[src/rtl/alu_pkg.sv]
// Shared definitions for the ALU sequencer: opcodes, FSM states, flag layout
// and opcode classification helpers.
package alu_pkg;

    localparam logic [7:0] OP_NOP = 8'h00;
    localparam logic [7:0] OP_ADD = 8'h01;
    localparam logic [7:0] OP_SUB = 8'h02;
    localparam logic [7:0] OP_MUL = 8'h03;
    localparam logic [7:0] OP_AND = 8'h04;
    localparam logic [7:0] OP_OR  = 8'h05;
    localparam logic [7:0] OP_XOR = 8'h06;
    localparam logic [7:0] OP_INC = 8'h07;
    localparam logic [7:0] OP_DEC = 8'h08;
    localparam logic [7:0] OP_ROR = 8'h09;
    localparam logic [7:0] OP_ROL = 8'h0A;
    localparam logic [7:0] OP_RSH = 8'h0B;
    localparam logic [7:0] OP_LSH = 8'h0C;

    typedef enum logic [1:0] {
        ST_IDLE,
        ST_EXEC,
        ST_DONE
    } state_e;

    localparam int FLAG_C  = 0;
    localparam int FLAG_Z  = 1;
    localparam int FLAG_P  = 2;
    localparam int FLAG_EQ = 3;
    localparam int FLAG_GT = 4;
    localparam int FLAG_W  = 5;

    function automatic logic writes_carry(input logic [7:0] op);
        return (op == OP_ADD) || (op == OP_SUB) || (op == OP_ROR) ||
               (op == OP_ROL) || (op == OP_RSH) || (op == OP_LSH);
    endfunction

    function automatic logic is_legal(input logic [7:0] op);
        return op <= OP_LSH;
    endfunction

endpackage

[src/rtl/alu_flag_reg.sv]
// Architectural flag register; loads on capture, with carry only written when
// the executing opcode produces a meaningful carry.
module alu_flag_reg
    import alu_pkg::*;
(
    input  logic              clk,
    input  logic              rst,
    input  logic              i_capture,
    input  logic              i_carry_we,
    input  logic [FLAG_W-1:0] i_flags,
    output logic [FLAG_W-1:0] o_flags
);

    logic [FLAG_W-1:0] r_flags;
    logic [FLAG_W-1:0] w_flags_next;

    always_comb begin
        w_flags_next         = i_flags;
        w_flags_next[FLAG_C] = i_carry_we ? i_flags[FLAG_C] : r_flags[FLAG_C];
    end

    // NOTE: sequential state uses non-blocking assignments so every register
    // samples pre-edge values regardless of block ordering.
    always_ff @(posedge clk or posedge rst) begin
        if (rst) begin
            r_flags <= '0;
        end else if (i_capture) begin
            r_flags <= w_flags_next;
        end
    end

    assign o_flags = r_flags;

endmodule

[src/rtl/alu_sequencer.sv]
// Single-issue ALU controller: latches a request, holds the ALU inputs for an
// opcode-dependent number of cycles, then registers the result and flags.
module alu_sequencer
    import alu_pkg::*;
#(
    parameter int EXEC_CYCLES = 1,
    parameter int MUL_CYCLES  = 2,
    parameter int CNT_W       = 4
) (
    input  logic        clk,
    input  logic        rst,
    input  logic        req_valid,
    output logic        req_ready,
    input  logic [7:0]  req_instruction,
    input  logic [15:0] req_op1,
    input  logic [15:0] req_op2,
    output logic        rsp_valid,
    input  logic        rsp_ready,
    output logic [15:0] rsp_result,
    output logic        rsp_illegal,
    output logic [7:0]  alu_instruction,
    output logic [15:0] alu_op1,
    output logic [15:0] alu_op2,
    input  logic [15:0] alu_out,
    input  logic        alu_carry,
    input  logic        alu_parity,
    input  logic        alu_eq,
    input  logic        alu_gt,
    output logic        flag_carry,
    output logic        flag_zero,
    output logic        flag_parity,
    output logic        flag_eq,
    output logic        flag_gt,
    output logic        busy
);

    localparam logic [CNT_W-1:0] EXEC_LOAD = CNT_W'(EXEC_CYCLES - 1);
    localparam logic [CNT_W-1:0] MUL_LOAD  = CNT_W'(MUL_CYCLES - 1);

    state_e            r_state, w_state_next;
    logic [CNT_W-1:0]  r_cnt;
    logic [7:0]        r_alu_instr;
    logic [15:0]       r_op1, r_op2, r_rsp_result;
    logic              r_rsp_illegal, r_skip;
    logic              w_accept, w_capture, w_skip_req;
    logic [15:0]       w_result;
    logic [FLAG_W-1:0] w_flags_in, w_flags;

    always_ff @(posedge clk or posedge rst) begin
        if (rst) r_state <= ST_IDLE;
        else     r_state <= w_state_next;
    end

    // NOTE: every always_comb output gets a default first so no path leaves a
    // signal unassigned, which would otherwise infer a latch.
    always_comb begin
        w_state_next = r_state;
        w_accept     = 1'b0;
        w_capture    = 1'b0;
        req_ready    = 1'b0;
        rsp_valid    = 1'b0;
        busy         = 1'b1;
        case (r_state)
            ST_IDLE: begin
                req_ready = 1'b1;
                busy      = 1'b0;
                if (req_valid) begin
                    w_accept     = 1'b1;
                    w_state_next = ST_EXEC;
                end
            end
            ST_EXEC: begin
                if (r_cnt == '0) begin
                    w_capture    = 1'b1;
                    w_state_next = ST_DONE;
                end
            end
            ST_DONE: begin
                rsp_valid = 1'b1;
                if (rsp_ready) w_state_next = ST_IDLE;
            end
            default: w_state_next = ST_IDLE;
        endcase
    end

    // NOP/illegal spend their single cycle in EXEC with the ALU left at NOP,
    // giving the same one-cycle response latency as simple ops.
    assign w_skip_req = (req_instruction == OP_NOP) || !is_legal(req_instruction);

    always_ff @(posedge clk or posedge rst) begin
        if (rst) begin
            r_cnt         <= '0;
            r_alu_instr   <= OP_NOP;
            r_op1         <= '0;
            r_op2         <= '0;
            r_rsp_result  <= '0;
            r_rsp_illegal <= 1'b0;
            r_skip        <= 1'b0;
        end else begin
            if (w_accept) begin
                r_skip        <= w_skip_req;
                r_rsp_illegal <= !is_legal(req_instruction);
                if (w_skip_req) begin
                    r_cnt <= '0;
                end else begin
                    r_alu_instr <= req_instruction;
                    r_op1       <= req_op1;
                    r_op2       <= req_op2;
                    r_cnt       <= (req_instruction == OP_MUL) ? MUL_LOAD : EXEC_LOAD;
                end
            end else if (r_state == ST_EXEC && r_cnt != '0) begin
                r_cnt <= r_cnt - 1'b1;
            end
            if (w_capture) begin
                r_rsp_result <= r_skip ? 16'h0000 : w_result;
                r_alu_instr  <= OP_NOP;
            end
        end
    end

    assign w_result = (r_alu_instr == OP_MUL) ? alu_out : {8'h00, alu_out[7:0]};

    always_comb begin
        w_flags_in          = '0;
        w_flags_in[FLAG_C]  = alu_carry;
        w_flags_in[FLAG_Z]  = (w_result == 16'h0000);
        w_flags_in[FLAG_P]  = alu_parity;
        w_flags_in[FLAG_EQ] = alu_eq;
        w_flags_in[FLAG_GT] = alu_gt;
    end

    alu_flag_reg u_flag_reg (
        .clk        (clk),
        .rst        (rst),
        .i_capture  (w_capture && !r_skip),
        .i_carry_we (writes_carry(r_alu_instr)),
        .i_flags    (w_flags_in),
        .o_flags    (w_flags)
    );

    assign rsp_result      = r_rsp_result;
    assign rsp_illegal     = r_rsp_illegal;
    assign alu_instruction = r_alu_instr;
    assign alu_op1         = r_op1;
    assign alu_op2         = r_op2;
    assign flag_carry      = w_flags[FLAG_C];
    assign flag_zero       = w_flags[FLAG_Z];
    assign flag_parity     = w_flags[FLAG_P];
    assign flag_eq         = w_flags[FLAG_EQ];
    assign flag_gt         = w_flags[FLAG_GT];

endmodule

[config.mk]
export PLATFORM = ihp-sg13g2
export DESIGN_NAME = alu_sequencer
export DESIGN_NICKNAME = d
export VERILOG_FILES = /design/src/rtl/alu_pkg.sv /design/src/rtl/alu_flag_reg.sv /design/src/rtl/alu_sequencer.sv
export SDC_FILE = /design/constraint.sdc
export NUM_CORES = 1
export LEC_CHECK = 0
export BUFFER_PORTS_ARGS = -buffer_cell sg13g2_buf_4
export CELL_PAD_IN_SITES_DETAIL_PLACEMENT = 2
export CELL_PAD_IN_SITES_GLOBAL_PLACEMENT = 2
export CORE_MARGIN = 25
export CORE_UTILIZATION = 33
export CTS_BUF_LIST = sg13g2_buf_8
export DETAILED_ROUTE_END_ITERATION = 7
export PLACE_DENSITY = 0.88
export SYNTH_ARGS = -nofsm -noshare
export SYNTH_HDL_FRONTEND = slang
export SYNTH_SLANG_ARGS = --single-unit
[constraint.sdc]
create_clock -name clk -period 1.9 [get_ports clk]
set_input_delay 0.19 -clock clk [delete_from_list [all_inputs] [get_ports clk]]
set_output_delay 0.19 -clock clk [all_outputs]
set_load 0.02 [all_outputs]
==> impl_metrics.env, run 1 <==
export IMPL_r2r_end="alu_op2[11]"
export IMPL_grt_antenna_before_repair=0
export IMPL_place_area_sq_um=7210
export IMPL_crit_path_end="alu_op2[11]"
export IMPL_reg2reg_slack_ns=0.44
export IMPL_firstDrtPassIters=6
export IMPL_rsz0062_at_grt="false"
export IMPL_startpoint_type="register"
export IMPL_syn_area_sq_um=5270
export IMPL_critPathKind="reg2reg"
export IMPL_fillers=934
export IMPL_postCtsSetupBuffers=0
export IMPL_path_depth=6
export IMPL_wl_per_cell_microns=34.7
export IMPL_place_inst=377
export IMPL_yosysSeqAreaShare=0.641
export IMPL_period_needed_ns=1.46
export IMPL_cts_buffers=17
export IMPL_maxCapViolations=0
export IMPL_portBuffers=128
export IMPL_worstMarginPinSlew_ns=0.280
export IMPL_synth_flop_cell="dfrbpq_1"
export IMPL_slew_headroom=0.888
export IMPL_worst_path_buf_inv=2
export IMPL_die_h_microns=176
export IMPL_grt_max_degree=17
export IMPL_hold_path_class="in2reg"
export IMPL_p_leak_nw=561
export IMPL_place_gp_congestion=0.564
export IMPL_antenna_cells=0
export IMPL_cts_hold_buf=0
export IMPL_synth_top_area_share=0.641
export IMPL_row_count=33
export IMPL_ys_warn_count=1
export IMPL_drv_fanout=1
export IMPL_min_period_over_period=0.766
export IMPL_vias=2255
export IMPL_report_final_slew_viol_count=0
export IMPL_io_pins=129
export IMPL_final_instance_count_excl_fill=405
export IMPL_grt_pass1_wl_mm=20.8
export IMPL_synth_cells=232
export IMPL_cp_cell_sequence="nor2_2, nand2_2, nor3_2, buf_2, buf_1, mux2_1"
export IMPL_utilization=0.489
export IMPL_clk_path_buf_depth=2
export IMPL_grt_pass1_vias=2655
export IMPL_syn_avg_cell_area_sq_um=22.7
export IMPL_vias_per_cell=5.57
export IMPL_fin_skew_ns=0.00274
export IMPL_wl_mm=14.1
export IMPL_clk_latency_ns=0.22
export IMPL_synth_most_common_cell="dfrbpq_1"
export IMPL_drtIter0Drc=66
export IMPL_initial_core_util=0.336
export IMPL_peakVddDrop_mv=19.9
export IMPL_cpPeakStageDelay_ns=0.23
export IMPL_dpl_hpwl_mm=11.6
export IMPL_finalSetupViolations=0
export IMPL_synth_cell_types=27
export IMPL_die_area_sq_um=31100
export IMPL_synth_area_leaders="dfrbpq_1 (64%), mux2_1 (13%), nand2_1 (4.0%), o21ai_1 (3.4%), nor4_1 (1.7%)"
export IMPL_hold_viol_final=0
export IMPL_yosys_top_cells_count="dfrbpq_1 (69), mux2_1 (38), nand2_1 (29), o21ai_1 (20), inv_1 (14)"
export IMPL_root_buffer="buf_8"
export IMPL_cts_resized=0
export IMPL_drc=0
export IMPL_htree_levels=4
export IMPL_crit_slowest_cell="buf_1"
export IMPL_coreArea_sq_um=15700
export IMPL_clock_fmax_ghz=0.687
export IMPL_fin_setup_tns_ns=0
export IMPL_drt_antenna_violating_nets=0
export IMPL_grt_usage=0.0620
export IMPL_stdcell_area_sq_um=7670
export IMPL_synth_net_count=296
export IMPL_num_tap_cells=0
export IMPL_run_status="finished, violations left"
export IMPL_path_clk_slew_ns=0.03
export IMPL_violations="max-fanout violations"
export IMPL_grt_overflow=0
export IMPL_path_max_fanout=8
export IMPL_powerDensity_nw_per_um2=636
export IMPL_ys_ff_latch=69
export IMPL_cp_end_kind="register"
export IMPL_cts_tree="done"
export IMPL_drive_above_1_share=0.398
export IMPL_dieWidth_microns=176
export IMPL_whs_ns=0.135
export IMPL_r2r_cells=6
export IMPL_synth_top_area_cell="dfrbpq_1"
export IMPL_critPathRequiredTime_ns=2.00
export IMPL_layout_nets=460
export IMPL_area_growth_pct=45.5
export IMPL_hold_path_depth=2
export IMPL_r2r_start="r_state[0]"
export IMPL_worstPathArrival_ns=1.56
export IMPL_cp_top_family="simple AND/OR/NAND/NOR gates"
export IMPL_clock_sinks=69
export IMPL_startpoint="r_state[0]"
-- worst min-delay path by stage --
| stage | slack (ns) | start | to |
|---|---|---|---|
| finish | 0.13 | req_valid | r_cnt[2] |
| global route | 0.13 | req_valid | r_cnt[2] |
| CTS | 0.13 | req_valid | r_cnt[1] |
| detailed placement | 0.28 | rsp_result[4] | rsp_result[4] |
| global placement | 0.27 | r_state[1] | r_state[0] |
| floorplan | 0.26 | r_state[1] | r_state[0] |
-- cell type report --
class | instances | area [sq um] | share of cell area
sequential | 69 | 3380 | 0.441
multi-input combinational | 141 | 1700 | 0.222
clock buffer | 17 | 401 | 0.0523
inverter | 14 | 76.2 | 0.00994
timing repair buffer | 153 | 2050 | 0.267
clock inverter | 11 | 59.9 | 0.00781
-- cells in the final DEF (no fill, tap or decap), types with 2 or more instances in the layout --
cell type / netlist / final
a21oi_1: 7 / 7
a22oi_1: 2 / 2
and2_1: 4 / 4
and3_1: 5 / 5
buf_1: 3 / 20
buf_2: 2 / 5
buf_4: 0 / 128
buf_8: 3 / 17
dfrbpq_1: 69 / 69
inv_1: 14 / 25
mux2_1: 38 / 38
mux2_2: 4 / 4
nand2_1: 29 / 29
nand2_2: 2 / 2
nand2b_1: 3 / 3
nor2_1: 2 / 2
nor2b_1: 2 / 2
nor3_1: 4 / 4
nor3_2: 2 / 2
nor4_1: 8 / 8
o21ai_1: 20 / 20
or2_1: 2 / 2
or4_1: 2 / 2
-- metrics by stage --
step | power [mW] | setup WS, ns
2_1_floorplan | 3.16 | 0.298
3_3_place_gp | 3.79 | 0.446
3_5_place_dp | 3.84 | 0.375
4_1_cts | 4.94 | 0.412
5_1_grt | 5.10 | 0.278
6_report | 4.88 | 0.445
-- power breakdown --
group	total [mW]	switching [mW]	internal [mW]
combinational	1.17	0.556	0.609
clock	1.09	0.418	0.667
sequential	2.63	0.157	2.47
total	4.88	1.13	3.75
-- logic make-up (layout without fill, tap and decap cells) --
kind of cell | after synthesis | after routing | synth area share
AOI/OAI and AO/OA | 29 | 29 | 0.0506
buffers and inverters | 22 | 195 | 0.0355
DFF | 69 | 69 | 0.641
muxes | 42 | 42 | 0.146
and+or+nand+nor | 70 | 70 | 0.127
-- sequential cells by signal, summed over array words and instances, names as in the netlist --
signal	flops
alu_op1	16
alu_op2	16
alu_instruction	8
r_state	2
u_flag_reg.o_flags	5
rsp_illegal	1
r_skip	1
r_cnt	4
rsp_result	16
-- metal layers --
| layer | up-vias | wire, microns | GRT usage |
|---|---|---|---|
| Metal1 | 1200 | - | - |
| Metal2 | 1052 | 8160 | 0.160 |
| Metal3 | 3 | 5890 | 0.0955 |
| Metal4 | 0 | 8 | 0 |
| Metal5 | - | 0 | 0 |
Power figures use the tool's default switching activity.
==> inputs of run 2 (changes only) <==
--- a/config.mk
+++ b/config.mk
@@ -9,10 +9,10 @@
 export CELL_PAD_IN_SITES_DETAIL_PLACEMENT = 2
 export CELL_PAD_IN_SITES_GLOBAL_PLACEMENT = 2
 export CORE_MARGIN = 25
-export CORE_UTILIZATION = 33
+export CORE_UTILIZATION = 30
 export CTS_BUF_LIST = sg13g2_buf_8
 export DETAILED_ROUTE_END_ITERATION = 7
-export PLACE_DENSITY = 0.88
+export PLACE_DENSITY = 0.84
 export SYNTH_ARGS = -nofsm -noshare
 export SYNTH_HDL_FRONTEND = slang
 export SYNTH_SLANG_ARGS = --single-unit
==> constraint.sdc (replaced) <==
create_clock -name clk -period 1.3 [get_ports clk]
set_input_delay 0.13 -clock clk [delete_from_list [all_inputs] [get_ports clk]]
set_output_delay 0.13 -clock clk [all_outputs]
set_load 0.02 [all_outputs]
==> run 2 against run 1 <==
Compared with the run above: the flow still finishes with violations (max-fanout violations); non-clock buffer count grew 2; worst hold slack lost 0.050 ns; setup slack lost 0.30 ns; largest cell class unchanged; highest routed layer unchanged.
==> impl_metrics.env, run 2 (same netlist as run 1, synthesis figures left out) <==
export IMPL_period_needed_ns=1.16
export IMPL_hold_viol_final=0
export IMPL_comb_power_share=0.241
export IMPL_powerDensity_nw_per_um2=923
export IMPL_cp_end_kind="register"
export IMPL_layout_nets=462
export IMPL_cpPeakStageDelay_ns=0.21
export IMPL_io_pins=129
export IMPL_dieWidth_microns=183
export IMPL_wl_per_cell_microns=34.7
export IMPL_rsz0062_at_grt="false"
export IMPL_crit_slowest_cell="dfrbpq_1"
export IMPL_clock_sinks=69
export IMPL_fillers=1064
export IMPL_seqCellArea_sq_um=3380
export IMPL_path_max_fanout=8
export IMPL_drc=0
export IMPL_drv_fanout=1
export IMPL_place_area_sq_um=7250
export IMPL_report_final_slew_viol_count=0
export IMPL_portBuffers=128
export IMPL_worst_path_buf_inv=2
export IMPL_area_growth_pct=46.3
export IMPL_initial_core_util=0.311
export IMPL_die_area_sq_um=33300
export IMPL_cts_tree="done"
export IMPL_worstPathArrival_ns=1.26
export IMPL_worstMarginPinSlew_ns=0.241
export IMPL_preCtsSetupSlack_ns=0.0633
export IMPL_grt_overflow=0
export IMPL_startpoint_type="register"
export IMPL_dpl_hpwl_mm=11.9
export IMPL_utilization=0.455
export IMPL_grt_max_degree=17
export IMPL_grt_usage=0.0580
export IMPL_antenna_cells=0
export IMPL_clk_latency_ns=0.22
export IMPL_whs_ns=0.0845
export IMPL_cp_cell_sequence="nor2_2, nand2_2, nor3_2, buf_8, buf_2, mux2_1"
export IMPL_grt_antenna_before_repair=0
export IMPL_vias_per_cell=5.50
export IMPL_cts_hold_buf=0
export IMPL_firstDrtPassIters=4
export IMPL_path_clk_slew_ns=0.03
export IMPL_die_h_microns=183
export IMPL_htree_levels=4
export IMPL_num_tap_cells=0
export IMPL_place_inst=379
export IMPL_slew_headroom=0.904
export IMPL_grt_pass1_wl_mm=21.0
export IMPL_hold_path_class="in2reg"
export IMPL_layout_common_cells="buf_4 (129), dfrbpq_1 (69), mux2_1 (38)"
export IMPL_postCtsSetupBuffers=0
export IMPL_fin_skew_ns=0.00424
export IMPL_peakVddDrop_mv=7.41
export IMPL_clkPwrFrac=0.221
export IMPL_multi_input_area_sq_um=1700
export IMPL_critPathRequiredTime_ns=1.40
export IMPL_switching_share=0.230
export IMPL_drive_above_1_share=0.405
export IMPL_maxCapViolations=0
export IMPL_root_buffer="buf_8"
export IMPL_p_leak_nw=630
export IMPL_power_mw=7.12
export IMPL_min_period_over_period=0.890
export IMPL_clk_path_buf_depth=2
export IMPL_final_instance_count_excl_fill=407
export IMPL_p_int_mw=5.48
export IMPL_violations="max-fanout violations"
export IMPL_drt_antenna_violating_nets=0
export IMPL_drtIter0Drc=84
export IMPL_row_count=34
export IMPL_power_frac_seq=0.538
export IMPL_wl_mm=14.1
export IMPL_finalSetupViolations=0
export IMPL_fin_ws_ns=0.143
export IMPL_p_sw_mw=1.63
export IMPL_clock_fmax_ghz=0.864
export IMPL_run_status="finished, violations left"
export IMPL_place_gp_congestion=0.565
export IMPL_stdcell_area_sq_um=7710
export IMPL_critPathKind="reg2reg"
export IMPL_vias=2239
export IMPL_final_common_cell="buf_4"
export IMPL_grt_pass1_vias=2615
export IMPL_cts_buffers=17
export IMPL_cp_top_family="simple AND/OR/NAND/NOR gates"
export IMPL_coreArea_sq_um=17000
export IMPL_cts_resized=0
export IMPL_fin_setup_tns_ns=0
[run 2: cell types whose count changed in the layout (fill, tap and decap cells not counted)]
cell / change
buf_1: -1
buf_2: +1
buf_4: +1
buf_8: +1
inv_1: -1
inv_2: +1
[run 2: layout make-up]
cell class | instances | area share
inverters | 14 | 0.0101
repair buffers | 155 | 0.271
multi-input cells | 141 | 0.221
clock inverters | 11 | 0.00776
flip-flops and latches | 69 | 0.438
clock buffers | 17 | 0.0520
[run 2: path summary, 6_finish.rpt]
check | from | endpoint | slack, ns | depth (start not counted)
setup / recovery | r_state[0] | alu_op1[2] | 0.14 | 6
hold / removal | req_valid | r_cnt[1] | 0.08 | 2
setup reg to reg | r_state[0] | alu_op1[2] | 0.14 | 6
hold reg to reg | r_state[1] | r_state[0] | 0.28 | 1
max in group asynchronous | rst | alu_instruction[4] | 0.68 | 4
min in group asynchronous | rst | alu_op2[0] | 0.15 | 2
[run 2: power groups by stage]
stage / clock, mW / combinational, mW / sequential [mW]
after floorplan: 0 / 0.552 / 4.06
after global placement: 0 / 1.70 / 3.85
after detailed placement: 0 / 1.75 / 3.87
after CTS: 1.62 / 1.76 / 3.85
after global routing: 1.71 / 1.86 / 3.89
final: 1.57 / 1.71 / 3.83
[run 2: worst reg2reg max path: stages (launching register included)]
cell,delay (ns)
dfrbpq_1,0.21
nor2_2,0.14
nand2_2,0.10
nor3_2,0.14
buf_8,0.12
buf_2,0.15
mux2_1,0.19
[run 2: routing by layer]
metal	track usage	wire length, microns	up-vias
Metal4	0	13	0
Metal5	0	0	-
Metal3	0.0841	5670	4
Metal1	-	-	1207
Metal2	0.156	8440	1028
==> inputs of run 3 (changes only) <==
--- a/config.mk
+++ b/config.mk
@@ -13,6 +13,7 @@
 export CTS_BUF_LIST = sg13g2_buf_8
 export DETAILED_ROUTE_END_ITERATION = 7
 export PLACE_DENSITY = 0.84
+export REMOVE_ABC_BUFFERS = 1
 export SYNTH_ARGS = -nofsm -noshare
 export SYNTH_HDL_FRONTEND = slang
 export SYNTH_SLANG_ARGS = --single-unit
==> run 3 against run 2 <==
Compared with the run above: the flow still finishes with violations (max-fanout violations); largest power group unchanged; first-iteration DRC count fell by 15%; via count rose by 3.6%; utilization rose by 0.43 points; final cell count rose by 0.49%; combinational power rose by 3%; setup slack got worse by 0.015 ns; worst hold slack got worse by 0.011 ns; design area rose by 0.94%.
==> impl_metrics.env, run 3 (same netlist as run 1, synthesis figures left out) <==
export IMPL_vias=2319
export IMPL_period_needed_ns=1.17
export IMPL_final_instance_count_excl_fill=409
export IMPL_violations="max-fanout violations"
export IMPL_clk_latency_ns=0.22
export IMPL_clock_sinks=69
export IMPL_layout_nets=464
export IMPL_p_leak_nw=631
export IMPL_fin_skew_ns=0.00718
export IMPL_place_gp_congestion=0.566
export IMPL_coreArea_sq_um=17000
export IMPL_crit_slowest_cell="or4_1"
export IMPL_p_int_mw=5.51
export IMPL_worst_path_buf_inv=1
export IMPL_utilization=0.459
export IMPL_layout_common_cells="buf_4 (131), dfrbpq_1 (69), mux2_1 (38)"
export IMPL_r2r_start="r_cnt[0]"
export IMPL_power_frac_seq=0.535
export IMPL_worstPathArrival_ns=1.27
export IMPL_min_to="r_cnt[2]"
export IMPL_clkPwrFrac=0.220
export IMPL_root_buffer="buf_8"
export IMPL_path_max_fanout=7
export IMPL_hold_path_class="in2reg"
export IMPL_cts_resized=0
export IMPL_antenna_cells=0
export IMPL_hold_path_depth=2
export IMPL_place_inst=377
export IMPL_slew_headroom=0.900
export IMPL_worstMarginPinSlew_ns=0.251
export IMPL_r2r_end="u_flag_reg.o_flags[2]"
export IMPL_switching_share=0.232
export IMPL_io_pins=129
export IMPL_cpPeakStageDelay_ns=0.25
export IMPL_maxCapViolations=0
export IMPL_wl_per_cell_microns=35.1
export IMPL_worstHoldStart="req_valid"
export IMPL_drive_above_1_share=0.408
export IMPL_critPathKind="reg2reg"
export IMPL_cp_cell_sequence="or4_1, nor3_2, buf_1, mux2_1"
export IMPL_p_sw_mw=1.66
export IMPL_grt_max_degree=17
export IMPL_drtIter0Drc=71
export IMPL_die_area_sq_um=33300
export IMPL_run_status="finished, violations left"
export IMPL_cts_hold_buf=0
export IMPL_finalSetupViolations=0
export IMPL_peakVddDrop_mv=18.0
export IMPL_startpoint_type="register"
export IMPL_fin_setup_tns_ns=0
export IMPL_min_period_over_period=0.901
export IMPL_dpl_hpwl_mm=11.7
export IMPL_portBuffers=128
export IMPL_wl_mm=14.3
export IMPL_htree_levels=4
export IMPL_area_growth_pct=47.7
export IMPL_drt_antenna_violating_nets=0
export IMPL_cts_tree="done"
export IMPL_vias_per_cell=5.67
export IMPL_reg2reg_slack_ns=0.13
export IMPL_dieWidth_microns=183
export IMPL_fillers=1045
export IMPL_rsz0062_at_grt="false"
export IMPL_clk_path_buf_depth=2
export IMPL_report_final_slew_viol_count=0
export IMPL_row_count=34
export IMPL_hold_viol_final=0
export IMPL_cp_top_family="simple AND/OR/NAND/NOR gates"
export IMPL_path_clk_slew_ns=0.03
export IMPL_grt_pass1_vias=2635
export IMPL_powerDensity_nw_per_um2=921
export IMPL_drc=0
export IMPL_grt_overflow=0
export IMPL_firstDrtPassIters=4
export IMPL_final_common_cell="buf_4"
export IMPL_fin_ws_ns=0.128
export IMPL_grt_antenna_before_repair=0
export IMPL_die_h_microns=183
export IMPL_initial_core_util=0.311
export IMPL_critPathRequiredTime_ns=1.40
export IMPL_grt_pass1_wl_mm=21.2
export IMPL_grt_usage=0.0589
export IMPL_preCtsSetupSlack_ns=0.0701
export IMPL_comb_power_share=0.245
export IMPL_clock_fmax_ghz=0.853
export IMPL_cts_buffers=17
export IMPL_r2r_cells=4
export IMPL_cp_end_kind="register"
export IMPL_num_tap_cells=0
export IMPL_drv_fanout=1
export IMPL_postCtsSetupBuffers=0
run 3: power by group through the flow:
stage | sequential, mW | clock, mW | combinational [mW]
final | 3.84 | 1.57 | 1.76
after CTS | 3.85 | 1.62 | 1.80
after detailed placement | 3.86 | 0 | 1.78
after global placement | 3.84 | 0 | 1.74
after global routing | 3.88 | 1.72 | 1.91
after floorplan | 4.07 | 0 | 0.523
run 3: how the worst max path moves through the flow:
stage	startpoint	depth (start not counted)	endpoint	slack (ns)
3_3_place_gp	req_instruction[6]	7	alu_op1[4]	0.12
5_1_grt	r_cnt[0]	4	rsp_result[11]	0.02
2_1_floorplan	r_state[0]	4	alu_op1[14]	-0.46
6_report	r_cnt[0]	4	u_flag_reg.o_flags[2]	0.13
4_1_cts	r_state[0]	6	alu_op2[4]	0.06
3_5_place_dp	req_instruction[6]	7	alu_op1[1]	0.07
run 3: final cells by class:
cell class / count / area (sq um) / area share
sequential: 69 / 3380 / 0.434
clock inverter: 11 / 59.9 / 0.00769
inverter: 14 / 76.2 / 0.00979
clock buffer: 17 / 401 / 0.0515
timing repair buffer: 157 / 2160 / 0.278
multi-input combinational: 141 / 1700 / 0.219
run 3: stage by stage:
step | power (mW) | cell area (sq um) | hold WS [ns]
6_report | 7.17 | 7780 | 0.0731
3_5_place_dp | 5.64 | 7290 | 0.276
2_1_floorplan | 4.59 | 5160 | 0.203
5_1_grt | 7.51 | 7780 | 0.0406
4_1_cts | 7.27 | 7750 | 0.0617
3_3_place_gp | 5.58 | 7290 | 0.266
run 3: layer usage:
layer / track usage / vias to the layer above / routed length (microns)
Metal2: 0.155 / 1108 / 8370
Metal1: - / 1207 / -
Metal3: 0.0880 / 4 / 5970
Metal4: 0 / 0 / 5
Metal5: 0 / - / 0
run 3: worst reg2reg max path, delay by kind of cell (launching register included):
kind	cells	stage delay, ns
flops	1	0.23
mux	1	0.19
buf+inv	1	0.17
simple gates	2	0.45
